### src/rtl/alu_pipe.sv
// -----------------------------------------------------------------------------
// alu_pipe -- two-stage pipelined ALU with valid/ready streams on both sides.
//
// Sixteen operations on signed W-bit operands. Stage 1 registers the operands
// of an accepted beat. Stage 2 registers the result together with the ZERO
// and OVF status flags. OP_CNT counts the result beats taken by downstream.
//
// Handshake: a beat moves when valid and ready are both high at a rising
// edge. The source holds its data steady while valid is high and ready is
// low. IN_READY is combinational from OUT_READY, so a full pipe can accept a
// new beat in the same cycle that its oldest result leaves.
//
// Optional feature: when the macro ALU_PIPE_SAT_EN is defined, ops 0, 1 and
// 8 saturate on signed overflow instead of wrapping. OVF reports the overflow
// in both builds.
//
// Parameters
//   W          operand/result width (>= 2)
//   CNT_W      width of the completed-op counter
// Ports
//   CLK        clock; all state changes on its rising edge
//   RST_N      asynchronous active-low reset
//   IN_VALID   operand beat valid
//   IN_READY   block can accept a beat this cycle
//   A, B       signed operands
//   INST       opcode (0..F)
//   SEL        select bit for ops 6, 7 and F
//   OUT_VALID  result beat valid
//   OUT_READY  downstream accepts the result
//   Z          result
//   ZERO       Z == 0
//   OVF        signed overflow (ops 0, 1 and 8 only; 0 for all other ops)
//   OP_CNT     number of result beats consumed; wraps silently
// -----------------------------------------------------------------------------
module alu_pipe #(
    parameter int W     = 32,
    parameter int CNT_W = 16
) (
    input  logic             CLK,
    input  logic             RST_N,
    input  logic             IN_VALID,
    output logic             IN_READY,
    input  logic [W-1:0]     A,
    input  logic [W-1:0]     B,
    input  logic [3:0]       INST,
    input  logic             SEL,
    output logic             OUT_VALID,
    input  logic             OUT_READY,
    output logic [W-1:0]     Z,
    output logic             ZERO,
    output logic             OVF,
    output logic [CNT_W-1:0] OP_CNT
);

    localparam logic [W-1:0] MIN_VAL = {1'b1, {(W-1){1'b0}}};
`ifdef ALU_PIPE_SAT_EN
    localparam logic [W-1:0] MAX_VAL = {1'b0, {(W-1){1'b1}}};
`endif

    logic         s1_v;
    logic [W-1:0] s1_a;
    logic [W-1:0] s1_b;
    logic [3:0]   s1_inst;
    logic         s1_sel;

    logic         s1_en;
    logic         s2_en;

    logic [W-1:0] sum;
    logic [W-1:0] diff;
    logic [W-1:0] neg;
    logic         a_s;
    logic         b_s;
    logic         ovf_add;
    logic         ovf_sub;
    logic         ovf_neg;
    logic         lt;
    logic         eq;
    logic [W-1:0] alu_z;
    logic         alu_ovf;

    // Stage 2 can load when it is empty or its beat is leaving this cycle.
    // Stage 1 can load when it is empty or its beat is moving into stage 2.
    assign s2_en    = !OUT_VALID || OUT_READY;
    assign s1_en    = !s1_v || s2_en;
    assign IN_READY = s1_en;

    assign sum  = s1_a + s1_b;
    assign diff = s1_a - s1_b;
    assign neg  = '0 - s1_a;
    assign a_s  = s1_a[W-1];
    assign b_s  = s1_b[W-1];

    // Signed overflow: operands of equal sign give a sum of the other sign;
    // operands of differing sign give a difference whose sign is not A's;
    // negating the most-negative value cannot be represented.
    assign ovf_add = (a_s == b_s) && (sum[W-1] != a_s);
    assign ovf_sub = (a_s != b_s) && (diff[W-1] != a_s);
    assign ovf_neg = (s1_a == MIN_VAL);

    assign lt = $signed(s1_a) < $signed(s1_b);
    assign eq = (s1_a == s1_b);

    always_comb begin
        alu_z   = '0;
        alu_ovf = 1'b0;
        case (s1_inst)
            4'h0: begin
                alu_z   = sum;
                alu_ovf = ovf_add;
`ifdef ALU_PIPE_SAT_EN
                // Overflowing sum takes the sign of both operands.
                if (ovf_add) alu_z = a_s ? MIN_VAL : MAX_VAL;
`endif
            end
            4'h1: begin
                alu_z   = neg;
                alu_ovf = ovf_neg;
`ifdef ALU_PIPE_SAT_EN
                if (ovf_neg) alu_z = MAX_VAL;
`endif
            end
            4'h2: alu_z = s1_a & s1_b;
            4'h3: alu_z = s1_a | s1_b;
            4'h4: alu_z = s1_a ^ s1_b;
            4'h5: alu_z = ~s1_a;
            4'h6: alu_z = s1_sel ? s1_b : s1_a;
            4'h7: alu_z = s1_sel ? s1_a : s1_b;
            4'h8: begin
                alu_z   = diff;
                alu_ovf = ovf_sub;
`ifdef ALU_PIPE_SAT_EN
                // Overflowing difference goes toward A's sign.
                if (ovf_sub) alu_z = a_s ? MIN_VAL : MAX_VAL;
`endif
            end
            4'h9: alu_z = {{(W-1){1'b0}}, lt};
            4'hA: alu_z = {{(W-1){1'b0}}, lt || eq};
            4'hB: alu_z = {{(W-1){1'b0}}, !(lt || eq)};
            4'hC: alu_z = {{(W-1){1'b0}}, !lt};
            4'hD: alu_z = {{(W-1){1'b0}}, eq};
            4'hE: alu_z = {{(W-1){1'b0}}, !eq};
            4'hF: alu_z = {{(W-1){1'b0}}, s1_sel ^ s1_b[0]};
            // Reached only by an opcode with X/Z bits; makes that visible in sim.
            default: alu_z = 'x;
        endcase
    end

    // Stage 1: operand registers. They change only on an accepted beat.
    always_ff @(posedge CLK or negedge RST_N) begin
        if (!RST_N) begin
            s1_v    <= 1'b0;
            s1_a    <= '0;
            s1_b    <= '0;
            s1_inst <= '0;
            s1_sel  <= 1'b0;
        end else if (s1_en) begin
            s1_v <= IN_VALID;
            if (IN_VALID) begin
                s1_a    <= A;
                s1_b    <= B;
                s1_inst <= INST;
                s1_sel  <= SEL;
            end
        end
    end

    // Stage 2: result registers. They hold while stalled or when stage 2 empties.
    always_ff @(posedge CLK or negedge RST_N) begin
        if (!RST_N) begin
            OUT_VALID <= 1'b0;
            Z         <= '0;
            ZERO      <= 1'b0;
            OVF       <= 1'b0;
        end else if (s2_en) begin
            OUT_VALID <= s1_v;
            if (s1_v) begin
                Z    <= alu_z;
                ZERO <= (alu_z == '0);
                OVF  <= alu_ovf;
            end
        end
    end

    always_ff @(posedge CLK or negedge RST_N) begin
        if (!RST_N) begin
            OP_CNT <= '0;
        end else if (OUT_VALID && OUT_READY) begin
            OP_CNT <= OP_CNT + CNT_W'(1);
        end
    end

endmodule

### config.mk
export PLATFORM = ihp-sg13g2
export DESIGN_NAME = alu_pipe
export DESIGN_NICKNAME = d
export VERILOG_FILES = /design/src/rtl/alu_pipe.sv
export SDC_FILE = /design/constraint.sdc
export NUM_CORES = 1
export LEC_CHECK = 0
export ABC_AREA = 1
export ABC_CLOCK_PERIOD_IN_PS = 9300
export BUFFER_PORTS_ARGS = -buffer_cell sg13g2_buf_2
export CORE_MARGIN = 20
export CORE_UTILIZATION = 30
export DETAILED_ROUTE_END_ITERATION = 8
export HOLD_SLACK_MARGIN = 0.1
export MAX_ROUTING_LAYER = Metal4
export PLACE_DENSITY_LB_ADDON = 0.2
export SETUP_SLACK_MARGIN = 0.5
export SYNTH_ARGS = -nofsm -noshare
export SYNTH_HDL_FRONTEND = slang
export SYNTH_SLANG_ARGS = --single-unit
### constraint.sdc
create_clock -name CLK -period 9.3 [get_ports CLK]
set_clock_uncertainty 0.1 [all_clocks]
set_input_delay 1.86 -clock CLK [delete_from_list [all_inputs] [get_ports CLK]]
set_output_delay 1.86 -clock CLK [all_outputs]
set_load 0.02 [all_outputs]
==> results of run 1 <==
[how the worst max path moves through the flow]
stage / from / endpoint / slack (ns) / depth (start not counted)
6_report: OUT_READY / IN_READY / 5.11 / 4
5_1_grt: OUT_READY / ZERO / 4.78 / 29
4_1_cts: OUT_READY / ZERO / 5.08 / 29
3_5_place_dp: OUT_READY / ZERO / 4.68 / 29
3_3_place_gp: OUT_READY / ZERO / 4.74 / 29
2_1_floorplan: OUT_READY / IN_READY / 5.24 / 2
[kinds of logic (layout without fill, tap and decap cells)]
| kind of cell | Yosys count | in the layout |
|---|---|---|
| AO/OA/AOI/OAI | 335 | 335 |
| XOR/XNOR | 24 | 24 |
| multiplexers | 14 | 14 |
| flip-flops | 121 | 121 |
| buffers and inverters | 246 | 448 |
| AND/OR/NAND/NOR | 823 | 823 |
[layout by cell type (no fill, tap or decap), drive strengths merged]
master,n
nand2,320
nor2,294
buf,259
a21oi,206
inv,189
dfrbpq,121
nand3,95
o21ai,75
nor3,35
a22oi,32
nor2b,29
xnor2,16
a221oi,16
nand2b,15
mux2,14
nor4,10
xor2,8
nand4,7
nand3b,7
a21o,6
and2,5
and3,4
and4,2
[stage by stage]
step	power, mW	setup WS, ns	util [%]	cells
CTS	2.26	5.08	34.9	1765
finish	2.24	5.11	34.9	1765
global placement	1.51	4.74	32.2	1709
floorplan	1.31	5.24	-	1563
global route	2.37	4.78	34.9	1765
detailed placement	1.52	4.68	32.2	1709
[final cells by class]
cell class              instances  area (um2)
inverters                     182        1030
multi-input cells            1196       10400
repair buffers                210        1750
fillers                      4074       38600
clock inverters                 7        38.1
clock buffers                  49        1500
flip-flops and latches        121        5930
[report_power, final]
group,switching [mW],total [mW],internal [mW]
sequential,0.0580,0.895,0.837
combinational,0.403,0.614,0.211
clock,0.221,0.735,0.512
total,0.682,2.24,1.56
[flip-flops by register name, summed over array words and instances (netlist names)]
| signal | flops |
|---|---|
| OVF | 1 |
| s1_v | 1 |
| OUT_VALID | 1 |
| s1_b | 32 |
| ZERO | 1 |
| Z | 32 |
| OP_CNT | 16 |
| s1_inst | 4 |
| s1_sel | 1 |
| s1_a | 32 |
[routing by layer]
layer   global-route usage, %  wire length, um  vias to the layer above
Metal1                      -                -                     5605
Metal2                   18.4            24500                     4822
Metal3                   13.8            23500                      225
Metal4                  0.197             1550                        0
Metal5                      -                0                        -
==> results by group, run 1 <==
Synthesis
  – Synth cell types: 35
  – Mux contribution to synthesized area: 1.41%
  – Ys Warns: 1
  – Post-synthesis compound-gate area fraction: 17.8%
  – Top cells by count, synth: nand2_1 (306), nor2_1 (291), a21oi_1 (205)
  – Syn Area/Cell: 11.6 um2
  – Xor/xnor share of the synthesized area: 1.93%
  – Synth Register Bits: 121
  – Yosys top cell by area: dfrbpq_1
  – Simple-gate share of the synthesized area: 36.4%
  – Top_reg_cell synth: dfrbpq_1
  – Most common cell in the synthesized netlist: nand2_1
  – Post-Syn Area: 0.0181 mm2
  – Seq/Total Area, Yosys: 32.8%
  – Ranking of synthesized cells by area: dfrbpq_1 (33%), nand2_1 (12%), nor2_1 (12%)
  – Syn nets: 1636
  – Top-area cell type share of the netlist area: 32.8%
  – Main combinational cell family by area after synthesis: simple AND/OR/NAND/NOR gates
  – Synthesized netlist cell count: 1563

Die
  – Die area: 0.0815 mm2
  – I/O Pins: 125
  – Die Y-Extent: 285 um
  – Rows: 64
  – Initial core utilization: 30.5%
  – Die Width: 285 um
  – N_taps: 0
  – Core ar.: 0.0592 mm2

STA
  – Fin Hold WS: 0.184 ns
  – Final hold vios: 0
  – Max-fanout violation count: 1
  – Highest clock rate: 238 MHz
  – Final setup fails: 0
  – RSZ-0062 raised after global routing: false
  – Slew margin rel.: 76.4%
  – Setup TNS: 0 ns
  – Final Max Tran Viols: 0
  – Post-route clock period utilization: 45.1%
  – Fin crit period: 4.19 ns
  – Worst Tran Pin Value: 0.592 ns

Clock tree
  – Gates resized, CTS repair: 0
  – CTS tree: built
  – Worst-path clk slew: 0.02 ns
  – # H-tree levels: 5
  – Clk buf depth: 3
  – Clk root buf: buf_8
  – Insertion delay to the later sink of the worst-skew pair: 0.38 ns
  – Total CTS buffers: 49
  – Postcts setup bufs: 0
  – CTS Hold Bufs: 0
  – # clock sinks: 121

GRT
  – Largest net degree at the start of global routing: 17
  – Global-route wire length before repair: 74800 um
  – Overall routing resource usage: 11.0%
  – Vias in the first global route: 10.9k
  – Initial antenna violation count: 0
  – Grt ovf: 0

Worst setup path
  – Worst reg2reg startpoint: s1_a[0]
  – Worst-path maximum fanout: 3
  – Setup CP Type: in -> out
  – CP Data Arrival Time: 2.23 ns
  – CP delay by family, top: buffers and inverters
  – CP max stage cell: buf_2
  – Worst endpoint required time: 7.34 ns
  – Crit path buf inv count: 3
  – R2R Setup Slk: 5.57 ns
  – R2R depth: 28
  – Crit-path max cell delay: 0.14 ns
  – Most frequent CP cell: buf_2
  – Critical path endpoint category: output pin
  – Critical R2R Capture: ZERO
  – Critical path cell sequence: buf_2 > inv_1 > nand3_1 > buf_2
  – CP startpoint kind: input pin

Placed design
  – Post-DP HPWL: 39900 um
  – Post-Place Cell Area: 0.0191 mm2
  – GPL Wtd Cong: 0.638
  – Port bufs: 124

Drt
  – DRC Markers: 0
  – DRT antenna net count: 0
  – Drt first-iter violations: 499
  – Final wirelength: 49500 um
  – Via Count: 10.7k
  – First-pass detailed-route iteration total: 4
  – Via/cell ratio: 6.04
  – Routed len/inst: 28.1 um

Min path
  – Worst-case hold path end point: OP_CNT[5]
  – Critical hold path startpoint: OP_CNT[5]
  – Hold Path Depth: 1
  – Hold Crit Class: reg -> reg

Pwr
  – Pwr dens: 109 mW/mm2
  – Peak supply drop: 3.69 mV
  – Leakage: 2480 nW

Status
  – Failing checks: max-fanout violations
  – Status: finished with violations

Layout
  – Layout net count: 1833
  – Synthesis-to-layout area growth: 14.2%
  – Design Area, Final: 0.0206 mm2
  – Share of layout cells above drive strength 1: 12.7%
  – N_diodes: 0

Flow run
  – Max-cap viol count: 0
No activity file was read; power rests on OpenSTA's default activity.
==> run 2, diff against run 1 <==
--- a/config.mk
+++ b/config.mk
@@ -5,8 +5,8 @@
 export SDC_FILE = /design/constraint.sdc
 export NUM_CORES = 1
 export LEC_CHECK = 0
-export ABC_AREA = 1
-export ABC_CLOCK_PERIOD_IN_PS = 9300
+export ABC_AREA = 0
+export ABC_CLOCK_PERIOD_IN_PS = 3900
 export BUFFER_PORTS_ARGS = -buffer_cell sg13g2_buf_2
 export CORE_MARGIN = 20
 export CORE_UTILIZATION = 30
==> constraint.sdc (replaced) <==
create_clock -name CLK -period 3.9 [get_ports CLK]
set_clock_uncertainty 0.1 [all_clocks]
set_input_delay 0.78 -clock CLK [delete_from_list [all_inputs] [get_ports CLK]]
set_output_delay 0.78 -clock CLK [all_outputs]
set_load 0.02 [all_outputs]
==> results by group, run 2 <==
Drt
  – Via Count: 13.7k (was 10.7k)
  – DRC Markers: 0 (unchanged)
  – Routed len/inst: 36.4 um (was 28.1 um)
  – Via/cell ratio: 7.10 (was 6.04)
  – Drt first-iter violations: 911 (was 499)
  – Final wirelength: 70300 um (was 49500 um)
  – First-pass detailed-route iteration total: 4 (unchanged)
  – DRT antenna net count: 0 (unchanged)

Synthesis
  – Ys Warns: 1 (unchanged)
  – Yosys top cell by area: dfrbpq_1 (unchanged)
  – Top cells by count, synth: o21ai_1 (189), nor2_1 (163), nand2_1 (157) (was nand2_1 (306), nor2_1 (291), a21oi_1 (205))
  – Top_reg_cell synth: dfrbpq_1 (unchanged)
  – Syn Area/Cell: 12.7 um2 (was 11.6 um2)
  – Ranking of synthesized cells by area: dfrbpq_1 (26%), mux2_1 (8.3%), o21ai_1 (7.5%) (was dfrbpq_1 (33%), nand2_1 (12%), nor2_1 (12%))
  – Post-Syn Area: 0.0229 mm2 (was 0.0181 mm2)
  – Seq/Total Area, Yosys: 25.9% (was 32.8%)
  – Syn nets: 1877 (was 1636)
  – Top-area cell type share of the netlist area: 25.9% (was 32.8%)
  – Synthesized netlist cell count: 1804 (was 1563)
  – Most common cell in the synthesized netlist: o21ai_1 (was nand2_1)
  – Synth cell types: 36 (was 35)
  – Synth Register Bits: 121 (unchanged)

Clock tree
  – Clk root buf: buf_8 (unchanged)
  – Postcts setup bufs: 0 (unchanged)
  – Worst-path clk slew: 0.02 ns (about the same)
  – Insertion delay to the later sink of the worst-skew pair: 0.39 ns (was 0.38 ns)
  – # H-tree levels: 5 (unchanged)
  – # clock sinks: 121 (unchanged)
  – Gates resized, CTS repair: 0 (unchanged)
  – CTS tree: built (unchanged)
  – Total CTS buffers: 49 (unchanged)
  – Clk buf depth: 3 (unchanged)
  – CTS Hold Bufs: 0 (unchanged)

Worst setup path
  – CP Data Arrival Time: 3.30 ns (was 2.23 ns)
  – R2R Setup Slk: 0.75 ns (was 5.57 ns)
  – Worst endpoint required time: 4.05 ns (was 7.34 ns)
  – Worst-path maximum fanout: 8 (was 3)
  – Crit-path max cell delay: 0.26 ns (was 0.14 ns)
  – Worst reg2reg startpoint: s1_inst[0] (was s1_a[0])
  – Setup CP Type: reg -> reg (was in -> out)
  – R2R depth: 14 (was 28)
  – CP max stage cell: dfrbpq_1 (was buf_2)
  – Critical path endpoint category: flop (was output pin)
  – Critical path cell sequence: buf_1 > xnor2_1 > nand3_1 > buf_1 > nand2_1 > a21o_1 > a221oi_1 > o21ai_1 > a221oi_1 > and3_1 > nand4_1 > nor4_2 > nand4_1 > o21ai_1 (was buf_2 > inv_1 > nand3_1 > buf_2)
  – Critical R2R Capture: ZERO (unchanged)
  – CP startpoint kind: flop (was input pin)

GRT
  – Overall routing resource usage: 12.6% (was 11.0%)
  – Largest net degree at the start of global routing: 17 (unchanged)
  – Vias in the first global route: 13.6k (was 10.9k)
  – Initial antenna violation count: 0 (unchanged)
  – Grt ovf: 0 (unchanged)
  – Global-route wire length before repair: 103000 um (was 74800 um)

STA
  – Slew margin rel.: 77.1% (was 76.4%)
  – Final setup fails: 0 (unchanged)
  – Max-fanout violation count: 1 (unchanged)
  – Highest clock rate: 317 MHz
  – Final Max Tran Viols: 0 (unchanged)
  – Post-route clock period utilization: 80.8%
  – Fin crit period: 3.15 ns
  – RSZ-0062 raised after global routing: false (unchanged)
  – Final worst setup slack: 0.750 ns (was 5.11 ns)
  – Worst Tran Pin Value: 0.574 ns (was 0.592 ns)
  – Setup TNS: 0 ns (unchanged)
  – Final hold vios: 0 (unchanged)
  – Fin Hold WS: 0.178 ns (was 0.184 ns)

Die
  – Die Width: 316 um (was 285 um)
  – N_taps: 0 (unchanged)
  – Rows: 72 (was 64)
  – Core ar.: 0.0750 mm2 (was 0.0592 mm2)
  – Initial core utilization: 30.5% (about the same)
  – I/O Pins: 125 (unchanged)
  – Die Y-Extent: 316 um (was 285 um)
  – Die area: 0.0998 mm2 (was 0.0815 mm2)

Layout
  – Layout fillers: 5097 (was 4074)
  – N_diodes: 0 (unchanged)
  – Synthesis-to-layout area growth: 8.27% (was 14.2%)
  – Share of layout cells above drive strength 1: 9.89% (was 12.7%)
  – Leading registers by flop count: Z x32, s1_a x32, s1_b x32 (unchanged)
  – Layout net count: 2000 (was 1833)
  – Most common cell after layout, fill and taps aside: o21ai_1 (was nand2_1)
  – Commonest cells after routing, fill and taps aside: o21ai_1 (189), buf_1 (182), nor2_1 (163) (was nand2_1 (306), nor2_1 (291), a21oi_1 (205))

Placed design
  – Port bufs: 124 (unchanged)
  – GPL Wtd Cong: 0.675 (was 0.638)
  – Post-DP HPWL: 57800 um (was 39900 um)
  – Setup WS pre-CTS: 0.785 ns (was 4.68 ns)

Min path
  – Worst-case hold path end point: Z[18] (was OP_CNT[5])
  – Hold Crit Class: reg -> reg (unchanged)
  – Hold Path Depth: 2 (was 1)
  – Critical hold path startpoint: Z[18] (was OP_CNT[5])

Status
  – Status: finished with violations (unchanged)
  – Failing checks: max-fanout violations (unchanged)

Pwr
  – Leakage: 3240 nW (was 2480 nW)
  – Peak supply drop: 7.00 mV (was 3.69 mV)
  – Pwr dens: 252 mW/mm2 (was 109 mW/mm2)

Flow run
  – Max-cap viol count: 0 (unchanged)
-- run 2: cell types whose count changed in the layout (fill, tap and decap cells not counted), moves of 35 or more --
cell	previous run	this run
buf_1	86	182
inv_1	169	73
nor2_1	291	163
o21ai_1	75	189
nand2_1	306	157
mux2_1	14	104
nand2b_1	15	50
xnor2_1	16	59
a21oi_1	205	110
a221oi_1	16	66
-- run 2: worst max path at each step --
stage                     from          to  slack (ns)  depth (start not counted)
detailed placement   OUT_READY        ZERO        0.78                         13
global placement    s1_inst[0]        ZERO        0.72                         14
finish              s1_inst[0]        ZERO        0.75                         14
floorplan            OUT_READY  OP_CNT[15]        1.37                         14
CTS                    s1_a[1]        ZERO        0.80                         12
global route        s1_inst[0]        ZERO        0.53                         14
-- run 2: layout make-up --
type                            count  area, um2  area share (%)
Multi-Input combinational cell   1380      14400            58.4
Inverter                           67        367            1.48
Clock buffer                       49       1500            6.08
Clock inverter                      7       38.1           0.154
Timing Repair Buffer              308       2460            9.96
Sequential cell                   121       5930            24.0
-- run 2: logic make-up (layout without fill, tap and decap cells) --
family / after synthesis / in the layout / synth area share [%]
AO/OA/AOI/OAI: 446 / 446 / 20.2
XOR/XNOR: 93 / 93 / 5.91
buffers and inverters: 303 / 431 / 10.9
flip-flops: 121 / 121 / 25.9
multiplexers: 104 / 104 / 8.26
AND/OR/NAND/NOR: 737 / 737 / 28.8
-- run 2: worst max-delay path: cells and delay by family, from the launching register on --
kind	cells	cell delay [ns]
XOR/XNOR	1	0.17
AND/OR/NAND/NOR	6	1.12
flip-flops	1	0.26
buffers and inverters	2	0.46
AO/OA/AOI/OAI	5	0.89
-- run 2: report_power, final --
part	internal (mW)	switching, mW	total, mW
sequential	2.01	0.161	2.17
combinational	0.846	1.48	2.33
clock	1.22	0.509	1.73
-- run 2: layer usage --
layer | share of wire, % | global-route usage, % | wire (um) | up-vias
Metal2 | 45 | 20.3 | 31900 | 6567
Metal5 | 0 | - | 0 | -
Metal1 | - | - | - | 6624
Metal4 | 4.8 | 0.329 | 3390 | 0
Metal3 | 50 | 16.4 | 35100 | 519
-- run 2: per-stage QoR --
step / total power [mW] / cells / area, um2 / utilization [%]
floorplan: 3.81 / 1804 / 22900 / -
global route: 6.59 / 1932 / 24700 / 33.0
global placement: 4.49 / 1876 / 23200 / 30.9
CTS: 6.25 / 1932 / 24700 / 33.0
finish: 6.24 / 1932 / 24700 / 33.0
detailed placement: 4.49 / 1876 / 23200 / 30.9
==> run 3, diff against run 2 <==
--- a/config.mk
+++ b/config.mk
@@ -6,7 +6,7 @@
 export NUM_CORES = 1
 export LEC_CHECK = 0
 export ABC_AREA = 0
-export ABC_CLOCK_PERIOD_IN_PS = 3900
+export ABC_CLOCK_PERIOD_IN_PS = 3100
 export BUFFER_PORTS_ARGS = -buffer_cell sg13g2_buf_2
 export CORE_MARGIN = 20
 export CORE_UTILIZATION = 30
==> constraint.sdc (replaced) <==
create_clock -name CLK -period 3.1 [get_ports CLK]
set_clock_uncertainty 0.1 [all_clocks]
set_input_delay 0.62 -clock CLK [delete_from_list [all_inputs] [get_ports CLK]]
set_output_delay 0.62 -clock CLK [all_outputs]
set_load 0.02 [all_outputs]
==> results by group, run 3 (synthesized netlist as in run 2, its figures left out) <==
Status
  – Status: finished with violations (unchanged)
  – Failing checks: max-fanout violations (unchanged)

STA
  – Post-route clock period utilization: 83.3% (was 80.8%)
  – Final Max Tran Viols: 0 (unchanged)
  – Final hold vios: 0 (unchanged)
  – RSZ-0062 raised after global routing: true (was false)
  – Fin crit period: 2.58 ns (was 3.15 ns)
  – Highest clock rate: 387 MHz (was 317 MHz)
  – Slew margin rel.: 81.8% (was 77.1%)
  – Fin Hold WS: 0.177 ns (was 0.178 ns)
  – Final setup fails: 0 (unchanged)
  – Worst Tran Pin Value: 0.456 ns (was 0.574 ns)
  – Setup TNS: 0 ns (unchanged)
  – Max-fanout violation count: 1 (unchanged)

Layout
  – Layout net count: 2178 (was 2000)
  – Leading registers by flop count: Z x32, s1_a x32, s1_b x32 (unchanged)
  – N_diodes: 0 (unchanged)
  – Synthesis-to-layout area growth: 16.8% (was 8.27%)
  – Share of layout cells above drive strength 1: 17.5% (was 9.89%)
  – Most common cell after layout, fill and taps aside: buf_1 (was o21ai_1)
  – Commonest cells after routing, fill and taps aside: buf_1 (255), buf_2 (210), o21ai_1 (189) (was o21ai_1 (189), buf_1 (182), nor2_1 (163))

Die
  – Initial core utilization: 30.5% (unchanged)
  – N_taps: 0 (unchanged)
  – Die area: 0.0998 mm2 (unchanged)
  – I/O Pins: 125 (unchanged)
  – Die Width: 316 um (unchanged)
  – Core ar.: 0.0750 mm2 (unchanged)
  – Die Y-Extent: 316 um (unchanged)
  – Rows: 72 (unchanged)

Clock tree
  – CTS tree: built (unchanged)
  – Total CTS buffers: 49 (unchanged)
  – # clock sinks: 121 (unchanged)
  – # H-tree levels: 5 (unchanged)
  – Clk root buf: buf_8 (unchanged)
  – Worst-path clk slew: 0.02 ns (about the same)
  – Insertion delay to the later sink of the worst-skew pair: 0.40 ns (was 0.39 ns)
  – Clk buf depth: 3 (unchanged)

Worst setup path
  – R2R Setup Slk: 0.52 ns (was 0.75 ns)
  – Critical path endpoint category: flop (unchanged)
  – Worst-path maximum fanout: 7 (was 8)
  – Worst endpoint required time: 3.26 ns (was 4.05 ns)
  – Worst reg2reg startpoint: s1_a[19] (was s1_inst[0])
  – CP max stage cell: dfrbpq_2 (was dfrbpq_1)
  – Crit-path max cell delay: 0.21 ns (was 0.26 ns)
  – Setup CP Type: reg -> reg (unchanged)
  – CP Data Arrival Time: 2.74 ns (was 3.30 ns)
  – CP startpoint kind: flop (unchanged)
  – R2R depth: 18 (was 14)
  – Most frequent CP cell: buf_2
  – Critical R2R Capture: ZERO (unchanged)
  – Critical path cell sequence: xnor2_1 > buf_8 > nor4_2 > buf_2 > nand3_1 > o21ai_1 > buf_2 > and2_2 > a221oi_1 > buf_2 > a221oi_1 > nand3b_1 > buf_2 > o21ai_1 > a221oi_1 > buf_2 > nand4_1 > o21ai_1 (was buf_1 > xnor2_1 > nand3_1 > buf_1 > nand2_1 > a21o_1 > a221oi_1 > o21ai_1 > a221oi_1 > and3_1 > nand4_1 > nor4_2 > nand4_1 > o21ai_1)

Pwr
  – Sequential share of power: 33.4% (was 34.8%)
  – Pwr dens: 309 mW/mm2 (was 252 mW/mm2)
  – Net Sw Frac: 34.3% (was 34.5%)
  – Pwr Total: 8.25 mW (was 6.24 mW)
  – Switching power: 2.83 mW (was 2.15 mW)
  – Peak supply drop: 24.1 mV (was 7.00 mV)
  – Leakage: 3130 nW (was 3240 nW)
  – Pint: 5.42 mW (was 4.08 mW)
  – Combinational power share: 40.1% (was 37.4%)
  – Clock Power Share: 26.4% (was 27.8%)

Drt
  – Via Count: 14.4k (was 13.7k)
  – DRT antenna net count: 0 (unchanged)
  – Drt first-iter violations: 959 (was 911)
  – Routed len/inst: 34.0 um (was 36.4 um)
  – First-pass detailed-route iteration total: 5 (was 4)
  – Final wirelength: 71700 um (was 70300 um)
  – DRC Markers: 0 (unchanged)
  – Via/cell ratio: 6.81 (was 7.10)

GRT
  – Overall routing resource usage: 12.7% (was 12.6%)
  – Vias in the first global route: 14.2k (was 13.6k)
  – Grt ovf: 0 (unchanged)
  – Initial antenna violation count: 0 (unchanged)
  – Largest net degree at the start of global routing: 17 (unchanged)
  – Global-route wire length before repair: 104000 um (was 103000 um)

Placed design
  – GPL Wtd Cong: 0.671 (was 0.675)
  – Post-DP HPWL: 58200 um (was 57800 um)
  – Port bufs: 124 (unchanged)

Min path
  – Hold Crit Class: reg -> reg (unchanged)
  – Hold Path Depth: 2 (unchanged)
  – Critical hold path startpoint: Z[8] (was Z[18])
  – Worst-case hold path end point: Z[8] (was Z[18])

Flow run
  – Max-cap viol count: 0 (unchanged)
-- run 3: power groups by stage --
| stage | Sequential [mW] | Combinational, mW | Clock, mW |
|---|---|---|---|
| final | 2.76 | 3.31 | 2.18 |
| after global routing | 2.80 | 3.60 | 2.31 |
| after CTS | 2.75 | 3.13 | 2.21 |
| after detailed placement | 2.76 | 2.98 | 0 |
| after global placement | 2.76 | 2.97 | 0 |
| after floorplan | 2.74 | 2.06 | 0 |
-- run 3: critical path, delay by kind of cell, from the launching register on --
kind            cells  cell delay [ns]
compound gates      6             0.65
buf+inv             6             0.71
xor+xnor            1             0.12
flops               1             0.21
simple gates        5             0.65
-- run 3: per-layer routing --
metal | global-route usage, % | up-vias | wire (um)
Metal1 | - | 6993 | -
Metal2 | 19.8 | 6837 | 31500
Metal3 | 16.7 | 545 | 36000
Metal4 | 0.560 | 0 | 4220
Metal5 | - | - | 0
-- run 3: what timing repair did --
item	CTS	global route
setup buffers	44	60
pin swaps	36	58
endpoints found under the setup margin	4	4
hold buffers	0	0
gates resized for setup	51	82
-- run 3: layout make-up --
| cell class | count | area, um2 |
|---|---|---|
| Inverter | 67 | 368 |
| Multi-Input combinational cell | 1380 | 14700 |
| Clock buffer | 49 | 1500 |
| Timing Repair Buffer | 486 | 4100 |
| Sequential cell | 121 | 5970 |
| Fill cell | 5101 | 48300 |
| Clock inverter | 7 | 38.1 |
-- run 3: how the worst max path moves through the flow --
stage	from	to	slack, ns
2_1_floorplan	OUT_READY	OP_CNT[15]	0.73
3_3_place_gp	OUT_READY	ZERO	0.14
3_5_place_dp	OUT_READY	ZERO	0.16
4_1_cts	s1_a[0]	ZERO	0.50
5_1_grt	s1_a[19]	ZERO	0.33
6_report	s1_a[19]	ZERO	0.52
-- run 3: stage by stage --
step | instance area [um2] | instances | worst slack, ns | utilization [%]
global route | 26700 | 2110 | 0.328 | 35.6
floorplan | 22900 | 1804 | 0.725 | -
CTS | 25900 | 2050 | 0.502 | 34.6
detailed placement | 23800 | 1950 | 0.162 | 31.7
global placement | 23800 | 1950 | 0.138 | 31.7
finish | 26700 | 2110 | 0.517 | 35.6
